--- src/rtl/mcu_pkg.sv ---
// Shared definitions for the 8-bit MCU control unit: widths, opcodes,
// FSM state encoding and the decoded-instruction bundle.
package mcu_pkg;

  localparam int PC_W    = 8;
  localparam int INSTR_W = 12;

  localparam logic [3:0] OP_NOP  = 4'h0;
  localparam logic [3:0] OP_LDA  = 4'h1;
  localparam logic [3:0] OP_LDB  = 4'h2;
  localparam logic [3:0] OP_ALU  = 4'h3;
  localparam logic [3:0] OP_JMP  = 4'h4;
  localparam logic [3:0] OP_JZ   = 4'h5;
  localparam logic [3:0] OP_OUT  = 4'h6;
  localparam logic [3:0] OP_HALT = 4'hF;

  localparam logic [2:0] ST_IDLE   = 3'd0;
  localparam logic [2:0] ST_FETCH  = 3'd1;
  localparam logic [2:0] ST_DECODE = 3'd2;
  localparam logic [2:0] ST_EXEC   = 3'd3;
  localparam logic [2:0] ST_HALT   = 3'd4;

  typedef struct packed {
    logic is_alu;
    logic is_ld_a;
    logic is_ld_b;
    logic is_jmp;
    logic is_jz;
    logic is_out;
    logic is_halt;
    logic illegal;
  } dec_t;

endpackage

--- src/rtl/mcu_if.sv ---
// ALU operation interface: the control unit (master) drives operands, mode
// and enable; the ALU (slave) returns a combinational result and flags.
interface mcu_if;
  logic [7:0] Operand1;
  logic [7:0] Operand2;
  logic [3:0] Mode;
  logic       E;
  logic [7:0] Out;
  logic [3:0] CFlags;
  logic       Flags;

  modport master (output Operand1, Operand2, Mode, E,
                  input  Out, CFlags, Flags);
  modport slave  (input  Operand1, Operand2, Mode, E,
                  output Out, CFlags, Flags);
endinterface

--- src/rtl/mcu_decoder.sv ---
// Combinational opcode decoder: IR -> one-hot-ish instruction class flags.
// Opcodes 7..E are undefined; they act as NOP and raise 'illegal'.
module mcu_decoder
  import mcu_pkg::*;
(
  input  logic [INSTR_W-1:0] ir_i,
  output dec_t               dec_o
);

  logic [3:0] opcode;
  assign opcode = ir_i[INSTR_W-1 -: 4];

  // Classify the opcode field
  always_comb begin
    dec_o = '0;
    unique case (opcode)
      OP_NOP:  ;
      OP_LDA:  dec_o.is_ld_a = 1'b1;
      OP_LDB:  dec_o.is_ld_b = 1'b1;
      OP_ALU:  dec_o.is_alu  = 1'b1;
      OP_JMP:  dec_o.is_jmp  = 1'b1;
      OP_JZ:   dec_o.is_jz   = 1'b1;
      OP_OUT:  dec_o.is_out  = 1'b1;
      OP_HALT: dec_o.is_halt = 1'b1;
      default: dec_o.illegal = 1'b1;
    endcase
  end

endmodule

--- src/rtl/mcu_control_unit.sv ---
// Fetch/decode/execute sequencer for the 8-bit MCU. Each instruction takes
// FETCH (address out), DECODE (IMEM data into IR), EXEC (act, advance PC).
// Optional feature: MCU_SINGLE_STEP_EN adds a Step input that gates FETCH.
module mcu_control_unit
  import mcu_pkg::*;
(
  input  logic               clk,
  input  logic               rst_n,
  input  logic               Start,
`ifdef MCU_SINGLE_STEP_EN
  input  logic               Step,
`endif
  output logic [PC_W-1:0]    PcAddr,
  input  logic [INSTR_W-1:0] Instr,
  mcu_if.master              alu,
  output logic [7:0]         DataOut,
  output logic               OutValid,
  output logic [4:0]         FlagReg,
  output logic               Halted,
  output logic               IllegalOp
);

  logic [2:0]         state_q, state_d;
  logic [PC_W-1:0]    pc_q, pc_d;
  logic [INSTR_W-1:0] ir_q;
  logic [7:0]         acc_q, dr_q, dout_q;
  logic [3:0]         mode_q;
  logic [4:0]         flag_q;
  logic               ovld_q, ill_q;
  logic               step_ok;
  logic               in_exec;
  logic [7:0]         imm;
  dec_t               dec;

  mcu_decoder u_dec (
    .ir_i  (ir_q),
    .dec_o (dec)
  );

`ifdef MCU_SINGLE_STEP_EN
  assign step_ok = Step;
`else
  assign step_ok = 1'b1;
`endif

  assign imm     = ir_q[7:0];
  assign in_exec = (state_q == ST_EXEC);

  // Sequencer next state; Start only matters in IDLE, HALT is a sink
  always_comb begin
    state_d = state_q;
    case (state_q)
      ST_IDLE:   if (Start) state_d = ST_FETCH;
      ST_FETCH:  if (step_ok) state_d = ST_DECODE;
      ST_DECODE: state_d = ST_EXEC;
      ST_EXEC:   state_d = dec.is_halt ? ST_HALT : ST_FETCH;
      ST_HALT:   state_d = ST_HALT;
      default:   state_d = ST_IDLE;
    endcase
  end

  // Next PC: jumps load imm, everything else increments (wraps 255 -> 0)
  always_comb begin
    pc_d = pc_q + 1'b1;
    if (dec.is_jmp || (dec.is_jz && (acc_q == 8'd0))) pc_d = imm;
  end

  // FSM, PC and IR registers
  always_ff @(posedge clk or negedge rst_n) begin
    if (!rst_n) begin
      state_q <= ST_IDLE;
      pc_q    <= '0;
      ir_q    <= '0;
    end else begin
      state_q <= state_d;
      if (state_q == ST_DECODE) ir_q <= Instr;
      if (in_exec)              pc_q <= pc_d;
    end
  end

  // Datapath registers written at the end of EXEC
  always_ff @(posedge clk or negedge rst_n) begin
    if (!rst_n) begin
      acc_q  <= '0;
      dr_q   <= '0;
      mode_q <= '0;
      flag_q <= '0;
      dout_q <= '0;
      ovld_q <= 1'b0;
      ill_q  <= 1'b0;
    end else begin
      ovld_q <= 1'b0;
      if (in_exec) begin
        if (dec.is_ld_a) acc_q <= imm;
        if (dec.is_ld_b) dr_q  <= imm;
        if (dec.is_alu) begin
          acc_q  <= alu.Out;
          flag_q <= {alu.Flags, alu.CFlags};
          mode_q <= ir_q[3:0];
        end
        if (dec.is_out) begin
          dout_q <= acc_q;
          ovld_q <= 1'b1;
        end
        if (dec.illegal) ill_q <= 1'b1;
      end
    end
  end

  assign PcAddr       = pc_q;
  assign alu.Operand1 = acc_q;
  assign alu.Operand2 = dr_q;
  assign alu.E        = in_exec && dec.is_alu;
  assign alu.Mode     = alu.E ? ir_q[3:0] : mode_q;
  assign DataOut      = dout_q;
  assign OutValid     = ovld_q;
  assign FlagReg      = flag_q;
  assign Halted       = (state_q == ST_HALT);
  assign IllegalOp    = ill_q;

endmodule

--- src/flat_wrapper.sv ---
// flat-port wrapper written by rule: the top's interface ports become plain ports
module mcu_control_unit_flat import mcu_pkg::*;
  (clk, rst_n, Start, PcAddr, Instr, DataOut, OutValid, FlagReg, Halted, IllegalOp, alu_Operand1, alu_Operand2, alu_Mode, alu_E, alu_Out, alu_CFlags, alu_Flags);
  mcu_if alu_i ();
  input  logic clk;
  input  logic rst_n;
  input  logic Start;
  output logic [PC_W-1:0] PcAddr;
  input  logic [INSTR_W-1:0] Instr;
  output logic [7:0] DataOut;
  output logic OutValid;
  output logic [4:0] FlagReg;
  output logic Halted;
  output logic IllegalOp;
  output wire logic [$bits(alu_i.Operand1)-1:0] alu_Operand1;
  output wire logic [$bits(alu_i.Operand2)-1:0] alu_Operand2;
  output wire logic [$bits(alu_i.Mode)-1:0] alu_Mode;
  output wire logic [$bits(alu_i.E)-1:0] alu_E;
  input wire logic [$bits(alu_i.Out)-1:0] alu_Out;
  input wire logic [$bits(alu_i.CFlags)-1:0] alu_CFlags;
  input wire logic [$bits(alu_i.Flags)-1:0] alu_Flags;
  assign alu_Operand1 = alu_i.Operand1;
  assign alu_Operand2 = alu_i.Operand2;
  assign alu_Mode = alu_i.Mode;
  assign alu_E = alu_i.E;
  assign alu_i.Out = alu_Out;
  assign alu_i.CFlags = alu_CFlags;
  assign alu_i.Flags = alu_Flags;
  mcu_control_unit u_core (.clk(clk), .rst_n(rst_n), .Start(Start), .PcAddr(PcAddr), .Instr(Instr), .alu(alu_i), .DataOut(DataOut), .OutValid(OutValid), .FlagReg(FlagReg), .Halted(Halted), .IllegalOp(IllegalOp));
endmodule
--- config.mk ---
export PLATFORM = asap7
export DESIGN_NAME = mcu_control_unit_flat
export DESIGN_NICKNAME = d
export VERILOG_FILES = /design/src/rtl/mcu_pkg.sv /design/src/rtl/mcu_if.sv /design/src/rtl/mcu_decoder.sv /design/src/rtl/mcu_control_unit.sv /design/src/flat_wrapper.sv
export SDC_FILE = /design/constraint.sdc
export NUM_CORES = 1
export LEC_CHECK = 0
export ABC_AREA = 1
export ABC_CLOCK_PERIOD_IN_PS = 266
export BUFFER_PORTS_ARGS = -buffer_cell BUFx2_ASAP7_75t_R
export CAP_MARGIN = 20
export CELL_PAD_IN_SITES_DETAIL_PLACEMENT = 1
export CELL_PAD_IN_SITES_GLOBAL_PLACEMENT = 1
export CORE_AREA = 2.5 2.5 14.8 15
export CORNER = TC
export CTS_BUF_LIST = BUFx4_ASAP7_75t_R BUFx8_ASAP7_75t_R
export DETAILED_ROUTE_END_ITERATION = 8
export DIE_AREA = 0 0 17.3 17.5
export GPL_TIMING_DRIVEN = 1
export MAX_ROUTING_LAYER = M5
export PLACE_DENSITY_LB_ADDON = 0.1
export SETUP_SLACK_MARGIN = 10.0
export SYNTH_ARGS = -nofsm -noshare
export SYNTH_HDL_FRONTEND = slang
export SYNTH_SLANG_ARGS = --single-unit
--- constraint.sdc ---
# times in ps, capacitances in fF
create_clock -name clk -period 266 [get_ports clk]
set_clock_uncertainty 5 [all_clocks]
set_input_delay 26.6 -clock clk [delete_from_list [all_inputs] [get_ports clk]]
set_output_delay 26.6 -clock clk [all_outputs]
set_load 10 [all_outputs]
# Word level (Yosys, flattened, before mapping)
# Index checks and enable logic that the tools add are counted.
dict set report op_classes {
  add_sub_neg 1
  n_eq_ne 12
  n_mux 16
  n_bitwise 1
  reduce_logical 13
}
# operator n
set op_table {}
lappend op_table {{$mux W8} 3}
lappend op_table {{$pmux W3 S5} 1}
lappend op_table {{$eq A4 B3 Y1 const B} 3}
lappend op_table {{$reduce_and A2 Y1} 5}
lappend op_table {{$mux W1} 9}
lappend op_table {{$add A8 B1 Y8 const B} 1}
lappend op_table {{$eq A4 B2 Y1 const B} 2}
lappend op_table {{$logic_not A8 Y1} 1}
lappend op_table {{$reduce_or A8 Y1} 1}
lappend op_table {{$eq A3 B2 Y1 const B} 2}
lappend op_table {{$mux W3} 2}
lappend op_table {{$eq A4 B1 Y1 const B} 1}
lappend op_table {{$eq A4 B4 Y1 const B} 1}
lappend op_table {{$logic_not A4 Y1} 1}
lappend op_table {{$mux W4} 1}
lappend op_table {{$eq A3 B1 Y1 const B} 1}
lappend op_table {{$eq A3 B3 Y1 const B} 1}
lappend op_table {{$logic_not A3 Y1} 1}
lappend op_table {{$logic_and A1 B1 Y1} 2}
lappend op_table {{$ne A2 B2 Y1 const B} 1}
lappend op_table {{$reduce_bool A2 Y1} 1}
lappend op_table {{$logic_or A1 B1 Y1} 1}
lappend op_table {{$not A1 Y1} 1}
dict set report word_totals {
  regBits 58
  input_bits 28
}

# Depth between registers and ports, before layout
# Gate-level depths: netlist of the first run.
dict set report logic_depth {
  depth_word 5
  depth_mapped 7
}

# Cells and area by module
# From an unflattened synthesis of the first run, not the netlist that was laid out.
dict set report hier_totals {
  cells_unflattened 328
  hier_area_um2 45.008
}
# mod n_inst cells_per_inst area_per_inst_um2
set by_module_without_submodules {}
lappend by_module_without_submodules {mcu_control_unit 1 307 42.894}
lappend by_module_without_submodules {mcu_decoder 1 21 2.114}

# Worst setup path after synthesis of the first run
# Ideal clock, no wire load.
dict set report synth_path {
  path_type {flip-flop to flip-flop}
  from {register u_core.state_q[2]}
  to {register u_core.mode_q[0]}
  arrival_time_ps 267.2
  required_time_ps 223.5
  path_slack_ps -43.7
  stages_incl_launch_ff 8
  n_path_buf 1
  period_less_slack_ps 309.7
  path_cell_list {DFFASRHQNx1 > INVx1 > NOR2x2 > AND3x1 > BUFx6f > NAND2x2 > INVx3 > OAI21x1}
}
dict set report synth_via {
  elab_chain_cells 2
}
# element line
set synth_lines {}
lappend synth_lines {{from (decl)} mcu_control_unit.sv:23} ;# logic [2:0] state_q, state_d;
lappend synth_lines {{from (signal assigned)} mcu_control_unit.sv:75} ;# state_q <= state_d;
lappend synth_lines {{$eq A3 B2 Y1} mcu_control_unit.sv:47} ;# assign in_exec = (state_q == ST_EXEC);
lappend synth_lines {{$reduce_and A2 Y1 (no line)} -}
lappend synth_lines {{to (signal assigned)} mcu_control_unit.sv:99} ;# mode_q <= ir_q[3:0];
lappend synth_lines {{to (decl)} mcu_control_unit.sv:27} ;# logic [3:0] mode_q;
# No other way between the ends.
# A chain may end at the register's enable or synchronous reset.

# Final worst setup path of the first run
dict set report layout_path {
  from {register u_core.state_q[0]}
  to {output port alu_Mode[3]}
}
dict set report layout_via {
  elab_chain_cells 3
}
# element line
set layout_lines {}
lappend layout_lines {{$eq A3 B2 Y1} mcu_control_unit.sv:47}
lappend layout_lines {{$logic_and A1 B1 Y1} mcu_control_unit.sv:113} ;# assign alu.E = in_exec && dec.is_alu;
lappend layout_lines {{$mux W4} mcu_control_unit.sv:114} ;# assign alu.Mode = alu.E ? ir_q[3:0] : mode_q;
lappend layout_lines {{to (decl)} flat_wrapper.sv:17} ;# output wire logic [$bits(alu_i.Mode)-1:0] alu_Mode;
# No other way between the ends.

==> impl_metrics.yaml, run 1 <==
clocking:
  ctsRootBufferMaster: "BUFx4"
  worstSkewPairLatency_ps: 62
  clkTransAtPathRegs_ps: 20
  cts_buffers: 9
  clockBufferDepth: 2
  cts_tree: "built"
  cts.sinks: 58
  htreeDepth: 3
routing:
  m3_length_um: 529
  via_per_inst: 5.64
  drt-initial-drc-count: 67
  dr.pass1.iters: 4
  wl_um: 1180
  final_antenna_net_count: 0
  m2Wirelength_um: 486
  wire_per_inst_um: 1.96
  dr_wl_m4_um: 87
  top_layer: "M5"
  drc: 0
  via_count: 3390
timing:
  fin_crit_sh: 1.15
  finalHoldViolations: 0
  slew_headroom: 0.683
  final_max_slew_viol_count: 0
  setup-tns-final_ps: -196
  rsz0062_at_grt: "yes"
  fin_crit_ps: 307
  setup_ws_ps: -41.2
  timing.fmax_mhz: 3260
  worst_pin_slew_ps: 101
  setup_viol: 5
synth:
  synth.avg_cell_area_um2: 0.138
  synthTopCellsByArea: "DFFASRHQNx1, AO21x1, NOR2x1"
  ys.flop_type: "DFFASRHQNx1"
  yosysMostFrequentCell: "DFFASRHQNx1"
  synthSimpleGateAreaFrac: 0.228
  ys_ff_latch: 58
  yosys.area.top_type_share: 0.493
  synth_compound_gate_area_share: 0.180
  synth_xor_area_frac: 0.0144
  synthesis.area_um2: 44.6
  synth_top_cell_by_area: "DFFASRHQNx1"
  synth_async_sr_flop_share: 1.00
  synth_comb_area_leader: "simple AND/OR/NAND/NOR gates"
  synth_fa_ha_area_frac: 0
  ys_types: 27
  seq_area_frac_synth: 0.493
  yosysWarnings: 1
  syn_inst: 324
  yosys-top-cells-count: "DFFASRHQNx1, INVx1, AO21x1, NOR2x1, AND3x1"
pwr:
  switching_power_w: 0.000822
  power_w: 0.00166
  p_per_area_mw_per_mm2: 27200
  peakVddDrop_mv: 4.39
  p_sw_frac: 0.496
  power_leakage_nw: 43.2
  power.internal_w: 0.000836
  p_seq_frac: 0.264
  p_comb_frac: 0.616
  clockPowerShare: 0.120
critical_path:
  r2r-start: "u_core.state_q[0]$_DFFE_PN0P_"
  required_ps: 234
  rrSetupSlack_ps: 14
  crit_start: "u_core.state_q[0]$_DFFE_PN0P_"
  path_cells: "OR2x2 -> NOR2x2 -> AND3x4 -> NAND2x2 -> INVx5 -> OAI21x1 -> BUFx6f"
  cp_slowest_cell: "DFFASRHQNx1"
  reg2reg_depth: 7
  worstPathMaxFanout: 5
  crit_path_start_kind: "flop"
  slowest_delay_ps: 62
  rr_endpoint: "u_core.alu.Operand2[0]$_DFFE_PN0P_"
  arrival_ps: 276
  crit_type: "flop to output pin"
  crit_end: "alu_Mode[3]"
  endpoint_kind: "output pin"
floorplan:
  ios: 73
  fp.dieArea_um2: 303
  initial_core_util: 0.299
  die_height_um: 17.5
  rows: 45
  die_x_um: 17.3
  core_area_um2: 149
grt:
  grt_pass1_vias: 3298
  grt_use_total: 0.0628
  grt_overflow: 0
  grt_max_degree: 37
  grt_pass1_wl_um: 1790
status:
  status: "finished, violations left"
  violations: "setup timing"
cells_and_area:
  area_growth_pct: 36.5
  final_area_um2: 60.8
  layout-drive-gt1-share: 0.327
  fin_util: 0.409
  nets: 535
  n_antenna_cell: 0
hold_path:
  hold_class: "input pin to asynchronous set/reset pin"
place:
  numPortBuffers: 72
  hpwl_um: 942
  placed_area_um2: 56.4
  place.gp.congestion: 0.572
job:
  cap_violations: 0
## per-layer routing
layer	GRT usage	vias to the layer above
M7	-	-
M6	-	0
M5	0.0266	0
M4	0.0211	55
M3	0.0884	124
M2	0.101	1874
M1	-	1337
## worst min-delay path by stage
stage / endpoint / slack [ps] / start
final: u_core.alu.Operand1[3]$_DFFE_PN0P_ / 3 / rst_n
after global routing: u_core.alu.Operand1[3]$_DFFE_PN0P_ / 2 / rst_n
after CTS: u_core.ir_q[7]$_DFFE_PN0P_ / 5 / Instr[7]
after detailed placement: u_core.DataOut[6]$_DFFE_PN0P_ / 41 / rst_n
after global placement: u_core.DataOut[6]$_DFFE_PN0P_ / 43 / rst_n
after floorplan: u_core.DataOut[0]$_DFFE_PN0P_ / 0.4 / rst_n
## through the flow
stage	hold slack, ps	cells	worst slack, ps
detailed placement	40.8	558	4.23
floorplan	0.437	381	-31.0
finish	3.17	601	-41.2
CTS	5.10	600	-45.5
global route	2.04	601	-54.3
global placement	42.6	558	8.63
## critical path, delay by kind of cell, from the launching register on
kind	cells	cell delay, ps
simple gates	4	94
compound gates	1	16
buf+inv	2	39
flops	1	62
## cells in the final DEF, fill, tap and decap left out, drive strengths merged
cell / count
AND2: 5
AND3: 24
AND4: 5
AO21: 53
AOI21: 8
BUF: 140
DFFASRHQN: 58
INV: 60
NAND2: 24
NAND3: 1
NOR2: 41
NOR3: 3
OA21: 1
OAI21: 20
OR2: 1
OR3: 4
OR4: 1
TIEHI: 58
XNOR2: 1
XOR2: 3
## power groups by stage
stage	sequential (W)	combinational, W	clock (W)
global route	0.000444	0.00107	0.000215
floorplan	0.000450	0.000761	0
CTS	0.000439	0.00103	0.000204
detailed placement	0.000448	0.000987	0
finish	0.000437	0.00102	0.000199
global placement	0.000446	0.000981	0
## kinds of logic after synthesis
family | count (synthesis)
XOR/XNOR | 4
AND/OR/NAND/NOR | 109
flip-flops | 58
buffers and inverters | 70
AO/OA/AOI/OAI | 82
other | 1
## registers in the layout, summed over array words and instances (netlist names)
| signal | flops |
|---|---|
| u_core.DataOut | 8 |
| u_core.FlagReg | 5 |
| u_core.IllegalOp | 1 |
| u_core.OutValid | 1 |
| u_core.PcAddr | 8 |
| u_core.alu.Operand1 | 8 |
| u_core.alu.Operand2 | 8 |
| u_core.ir_q | 12 |
| u_core.mode_q | 4 |
| u_core.state_q | 3 |
## what timing repair did
| item | in CTS | in global routing |
|---|---|---|
| gates cloned | 0 | 0 |
| pin swaps | 5 | 2 |
| setup buffers | 6 | 4 |
| setup endpoints to repair | 11 | 17 |
| hold buffers | 21 | 0 |
| hold endpoints to repair | 40 | 0 |
| gates resized for setup | 19 | 1 |
## area by class of cell
class | count | area (um^2)
Clock buffer | 13 | 1.55
Clock inverter | 2 | 0.131
Fill cell | 991 | 88.1
Inverter | 58 | 2.67
Multi-Input combinational cell | 195 | 19.1
Sequential cell | 58 | 22.0
Tap cell | 90 | 2.62
Tie cell | 58 | 2.54
Timing Repair Buffer | 127 | 10.3
No activity file was read; power rests on OpenSTA's default activity.
==> inputs of run 2 (changes only) <==
--- a/config.mk
+++ b/config.mk
@@ -18,7 +18,7 @@
 export DIE_AREA = 0 0 17.3 17.5
 export GPL_TIMING_DRIVEN = 1
 export MAX_ROUTING_LAYER = M5
-export PLACE_DENSITY_LB_ADDON = 0.1
+export PLACE_DENSITY = 0.68
 export SETUP_SLACK_MARGIN = 10.0
 export SYNTH_ARGS = -nofsm -noshare
 export SYNTH_HDL_FRONTEND = slang
==> impl_metrics.yaml, run 2 (same netlist as run 1, synthesis figures left out) <==
timing:
  fin_crit_sh: 1.17
  setup_viol: 5
  setup_ws_ps: -43.9
  setup-tns-final_ps: -208
  fin_crit_ps: 310
  rsz0062_at_grt: "yes"
  worst_pin_slew_ps: 96.9
  slew_headroom: 0.697
  final_max_slew_viol_count: 0
  timing.fmax_mhz: 3230
  finalHoldViolations: 0
cells_and_area:
  layout-drive-gt1-share: 0.313
  fin_util: 0.402
  largest_reg_flops: 12
  area_growth_pct: 34.2
  nets: 523
  n_antenna_cell: 0
  layout_commonest_cell: "BUFx2"
  mostFrequentLayoutCells: "BUFx2, DFFASRHQNx1, TIEHIx1"
  top_register: "u_core.ir_q"
clocking:
  htreeDepth: 3
  clkTransAtPathRegs_ps: 19
  cts_tree: "built"
  worstSkewPairLatency_ps: 63
  ctsRootBufferMaster: "BUFx4"
  cts_buffers: 9
  cts.sinks: 58
  clockBufferDepth: 2
pwr:
  peakVddDrop_mv: 4.20
  switching_power_w: 0.000821
  p_comb_frac: 0.604
  power.internal_w: 0.000810
  p_seq_frac: 0.274
  power_leakage_nw: 41.5
  p_sw_frac: 0.503
  p_per_area_mw_per_mm2: 27300
  clockPowerShare: 0.122
routing:
  via_count: 3338
  via_per_inst: 5.67
  drc: 0
  dr.pass1.iters: 3
  wl_um: 1170
  wire_per_inst_um: 1.99
  drt-initial-drc-count: 56
  final_antenna_net_count: 0
floorplan:
  fp.dieArea_um2: 303
  die_height_um: 17.5
  rows: 45
  ios: 73
  core_area_um2: 149
  initial_core_util: 0.299
  die_x_um: 17.3
critical_path:
  required_ps: 234
  crit_path_start_kind: "flop"
  arrival_ps: 278
  cp_slowest_cell: "DFFASRHQNx1"
  critPathBufInv: 2
  crit_family: "simple AND/OR/NAND/NOR gates"
  worstPathMaxFanout: 5
  crit_type: "flop to output pin"
  slowest_delay_ps: 63
  path_cells: "OR2x2 -> NOR2x2 -> AND3x4 -> NAND2x2 -> INVx5 -> OAI21x1 -> BUFx6f"
  endpoint_kind: "output pin"
grt:
  grt_overflow: 0
  grt_pass1_vias: 3353
  grt_pass1_wl_um: 1800
  grt_use_total: 0.0621
  grt_max_degree: 37
status:
  status: "finished, violations left"
  violations: "setup timing"
place:
  numPortBuffers: 72
  place.gp.congestion: 0.603
  preCtsSetupSlack_ps: -1.52
  hpwl_um: 940
job:
  cap_violations: 0
hold_path:
  hold_class: "input pin to asynchronous set/reset pin"
run 2: cell count changes in the layout (fill, tap and decap cells not counted), sizes merged:
| cell | before | now |
|---|---|---|
| BUF | 140 | 128 |
run 2: final cells by class:
type                    count  area [um^2]
clock inverters             2        0.131
flip-flops and latches     58         22.0
inverters                  58         2.67
well taps                  90         2.62
multi-input cells         195         19.1
repair buffers            115         9.21
clock buffers              13         1.55
tie cells                  58         2.54
fillers                   952         89.1
run 2: path summary, 6_finish.rpt:
check / from / end / slack [ps] / cells after the start
worst max-delay path: u_core.state_q[1]$_DFFE_PN0P_ / alu_Mode[0] / -44 / 7
worst min-delay path: rst_n / u_core.alu.Operand2[5]$_DFFE_PN0P_ / 6 / 4
worst max register to register: u_core.ir_q[11]$_DFFE_PN0P_ / u_core.alu.Operand2[6]$_DFFE_PN0P_ / 16 / 6
worst min register to register: u_core.IllegalOp$_DFFE_PN0P_ / u_core.IllegalOp$_DFFE_PN0P_ / 51 / 1
max in group asynchronous: rst_n / u_core.FlagReg[2]$_DFFE_PN0P_ / 205 / 4
min in group clk: alu_Out[1] / u_core.alu.Operand1[1]$_DFFE_PN0P_ / 8 / 4
run 2: what timing repair did:
| action | 4_1_cts | 5_1_grt |
|---|---|---|
| endpoints found under the hold margin | 40 | 0 |
| setup buffers | 4 | 2 |
| gates resized for setup | 19 | 2 |
| hold buffers | 21 | 0 |
| endpoints found under the setup margin | 6 | 21 |
| pin swaps | 6 | 3 |
run 2: worst register-to-register path: stages, from the launching register on:
cell         delay [ps]
DFFASRHQNx1          62
AND2x2               34
BUFx3                27
AND3x1               23
NAND2x2              43
NOR2x1               24
AO21x1               26
run 2: stage by stage:
step | total power (W) | instances | hold slack (ps) | cell area, um^2
2_1_floorplan | 0.00121 | 381 | 0.437 | 47.1
3_3_place_gp | 0.00140 | 548 | 42.7 | 55.4
3_5_place_dp | 0.00141 | 548 | 43.2 | 55.4
4_1_cts | 0.00164 | 588 | 5.43 | 59.6
5_1_grt | 0.00170 | 589 | 3.03 | 59.8
6_report | 0.00163 | 589 | 5.94 | 59.8
run 2: metal layers:
layer	GRT usage	up-vias	wire length, um
M7	-	-	0
M6	-	0	0
M5	0.0230	0	81
M4	0.0260	49	98
M3	0.0897	145	534
M2	0.0959	1831	456
M1	-	1313	-
run 2: power groups by stage:
stage	clock network [W]	registers, W	logic [W]
after CTS	0.000204	0.000448	0.000991
after global placement	0	0.000454	0.000942
after global routing	0.000214	0.000454	0.00103
after floorplan	0	0.000450	0.000761
final	0.000199	0.000447	0.000985
after detailed placement	0	0.000456	0.000949
==> inputs of run 3 (changes only) <==
--- a/config.mk
+++ b/config.mk
@@ -5,10 +5,8 @@
 export SDC_FILE = /design/constraint.sdc
 export NUM_CORES = 1
 export LEC_CHECK = 0
-export ABC_AREA = 1
 export ABC_CLOCK_PERIOD_IN_PS = 266
 export BUFFER_PORTS_ARGS = -buffer_cell BUFx2_ASAP7_75t_R
-export CAP_MARGIN = 20
 export CELL_PAD_IN_SITES_DETAIL_PLACEMENT = 1
 export CELL_PAD_IN_SITES_GLOBAL_PLACEMENT = 1
 export CORE_AREA = 2.5 2.5 14.8 15
@@ -18,7 +16,7 @@
 export DIE_AREA = 0 0 17.3 17.5
 export GPL_TIMING_DRIVEN = 1
 export MAX_ROUTING_LAYER = M5
-export PLACE_DENSITY = 0.68
+export PLACE_DENSITY = 0.67
 export SETUP_SLACK_MARGIN = 10.0
 export SYNTH_ARGS = -nofsm -noshare
 export SYNTH_HDL_FRONTEND = slang
==> impl_metrics.yaml, run 3 <==
critical_path:
  worstPathMaxFanout: 9
  crit_type: "flop to output pin"
  crit_path_start_kind: "flop"
  required_ps: 234
  arrival_ps: 294
  endpoint_kind: "output pin"
routing:
  drt-initial-drc-count: 66
  drc: 0
  final_antenna_net_count: 0
  wire_per_inst_um: 2.04
  dr.pass1.iters: 3
  via_per_inst: 5.88
  via_count: 3513
  wl_um: 1220
synth:
  ys_ff_latch: 58
  yosys.area.top_type_share: 0.496
  synth_async_sr_flop_share: 1.00
  synth.avg_cell_area_um2: 0.141
  yosysWarnings: 1
  yosys-top-cells-count: "INVx1, DFFASRHQNx1, AO21x1, NAND2x1, OA21x2"
  synthesis.area_um2: 44.3
  syn_inst: 314
  synthTopCellsByArea: "DFFASRHQNx1, INVx1, OA21x2"
  ys.flop_type: "DFFASRHQNx1"
  synth_top_cell_by_area: "DFFASRHQNx1"
  ys_types: 29
  seq_area_frac_synth: 0.496
  yosysMostFrequentCell: "INVx1"
place:
  hpwl_um: 970
  dpl.cell_count: 548
  numPortBuffers: 72
  place.gp.congestion: 0.608
pwr:
  clockPowerShare: 0.108
  p_per_area_mw_per_mm2: 28900
  peakVddDrop_mv: 4.07
  p_sw_frac: 0.479
  switching_power_w: 0.000851
  power_w: 0.00178
  power_leakage_nw: 45.5
  p_seq_frac: 0.275
  power.internal_w: 0.000927
  p_comb_frac: 0.617
floorplan:
  rows: 45
  core_area_um2: 149
  die_x_um: 17.3
  die_height_um: 17.5
  initial_core_util: 0.298
  fp.dieArea_um2: 303
  ios: 73
grt:
  grt_max_degree: 40
  grt_overflow: 0
  grt_use_total: 0.0643
  grt_pass1_vias: 3443
  grt_pass1_wl_um: 1870
timing:
  finalHoldViolations: 0
  fin_crit_sh: 1.22
  worst_pin_slew_ps: 93.8
  fin_crit_ps: 325
  slew_headroom: 0.707
  setup_viol: 7
  timing.fmax_mhz: 3070
  final_max_slew_viol_count: 0
  rsz0062_at_grt: "yes"
  setup-tns-final_ps: -291
  setup_ws_ps: -59.2
hold_path:
  hold_class: "input pin to asynchronous set/reset pin"
cells_and_area:
  n_antenna_cell: 0
  mostFrequentLayoutCells: "BUFx2, INVx1, DFFASRHQNx1, TIEHIx1, BUFx3"
  layout_commonest_cell: "BUFx2"
  area_growth_pct: 38.6
  largest_reg_flops: 12
  top_register: "u_core.ir_q"
  instances_no_fill: 597
  layout-drive-gt1-share: 0.454
  nets: 530
status:
  violations: "setup timing"
  status: "finished, violations left"
clocking:
  ctsRootBufferMaster: "BUFx4"
  htreeDepth: 3
  cts_buffers: 9
  worstSkewPairLatency_ps: 62
  clkTransAtPathRegs_ps: 21
  cts_tree: "built"
  cts.sinks: 58
  clockBufferDepth: 2
job:
  cap_violations: 0
==> run 3: path summary, 6_finish.rpt <==
| check | startpoint | endpoint | slack, ps | cells after the start |
|---|---|---|---|---|
| max in group asynchronous | rst_n | u_core.ir_q[9]$_DFFE_PN0P_ | 208 | 4 |
| max reg2reg | u_core.state_q[0]$_DFFE_PN0P_ | u_core.FlagReg[4]$_DFFE_PN0P_ | -1 | 7 |
| min | rst_n | u_core.DataOut[2]$_DFFE_PN0P_ | 6 | 4 |
| min in group clk | alu_Out[4] | u_core.alu.Operand1[4]$_DFFE_PN0P_ | 11 | 5 |
| max | u_core.state_q[0]$_DFFE_PN0P_ | alu_Mode[3] | -59 | 6 |
| min reg2reg | u_core.IllegalOp$_DFFE_PN0P_ | u_core.IllegalOp$_DFFE_PN0P_ | 63 | 2 |
==> run 3: area by class of cell <==
type                    instances  area (um^2)
clock buffers                  12         1.30
clock inverters                 4        0.321
tie cells                      58         2.54
multi-input cells             180         18.9
repair buffers                133         11.0
well taps                      90         2.62
fillers                       958         87.5
inverters                      62         2.78
flip-flops and latches         58         22.0
==> run 3: timing repair <==
item                       in CTS  in global routing
resized for setup              26                  5
pin swaps                       4                  2
hold buffers                   25                  1
setup endpoints to repair      41                 35
setup buffers                   3                  5
gates cloned                    1                  0
hold endpoints to repair       36                  1
==> run 3: cells by family after synthesis <==
family / share of synthesized area
simple gates: 0.209
compound gates: 0.196
other cells: 0.000987
xor+xnor: 0.00724
buf+inv: 0.0905
flops: 0.496
==> run 3: routing by layer <==
metal | part of all wire | wire (um) | vias up | GRT usage
M1 | - | - | 1368 | -
M2 | 0.39 | 476 | 1935 | 0.101
M3 | 0.47 | 571 | 163 | 0.0962
M4 | 0.093 | 113 | 47 | 0.0240
M5 | 0.047 | 57 | 0 | 0.0200
M6 | 0 | 0 | 0 | -
M7 | 0 | 0 | - | -
==> run 3: power groups by stage <==
stage,logic (W),registers [W],clock network [W]
final,0.00110,0.000489,0.000192
after global routing,0.00114,0.000497,0.000203
after CTS,0.00109,0.000490,0.000196
after detailed placement,0.00106,0.000497,0
after global placement,0.00105,0.000495,0
after floorplan,0.000802,0.000505,0
==> run 3: through the flow <==
step,setup slack (ps),hold slack [ps],instance area (um^2),utilization
finish,-59.2,6.24,61.4,0.413
detailed placement,-4.35,39.5,56.1,0.377
CTS,-63.2,0.186,61.0,0.409
global placement,2.19,38.9,56.1,0.377
floorplan,-15.7,0.437,46.9,-
global route,-69.6,4.35,61.4,0.413
==> run 3: worst max-delay path, cell delays in order, from the launching register on <==
cell	delay, ps
DFFASRHQNx1	67
OR2x6	32
OR5x1	42
BUFx6f	25
NAND2x1	12
OA21x2	26
BUFx6f	23
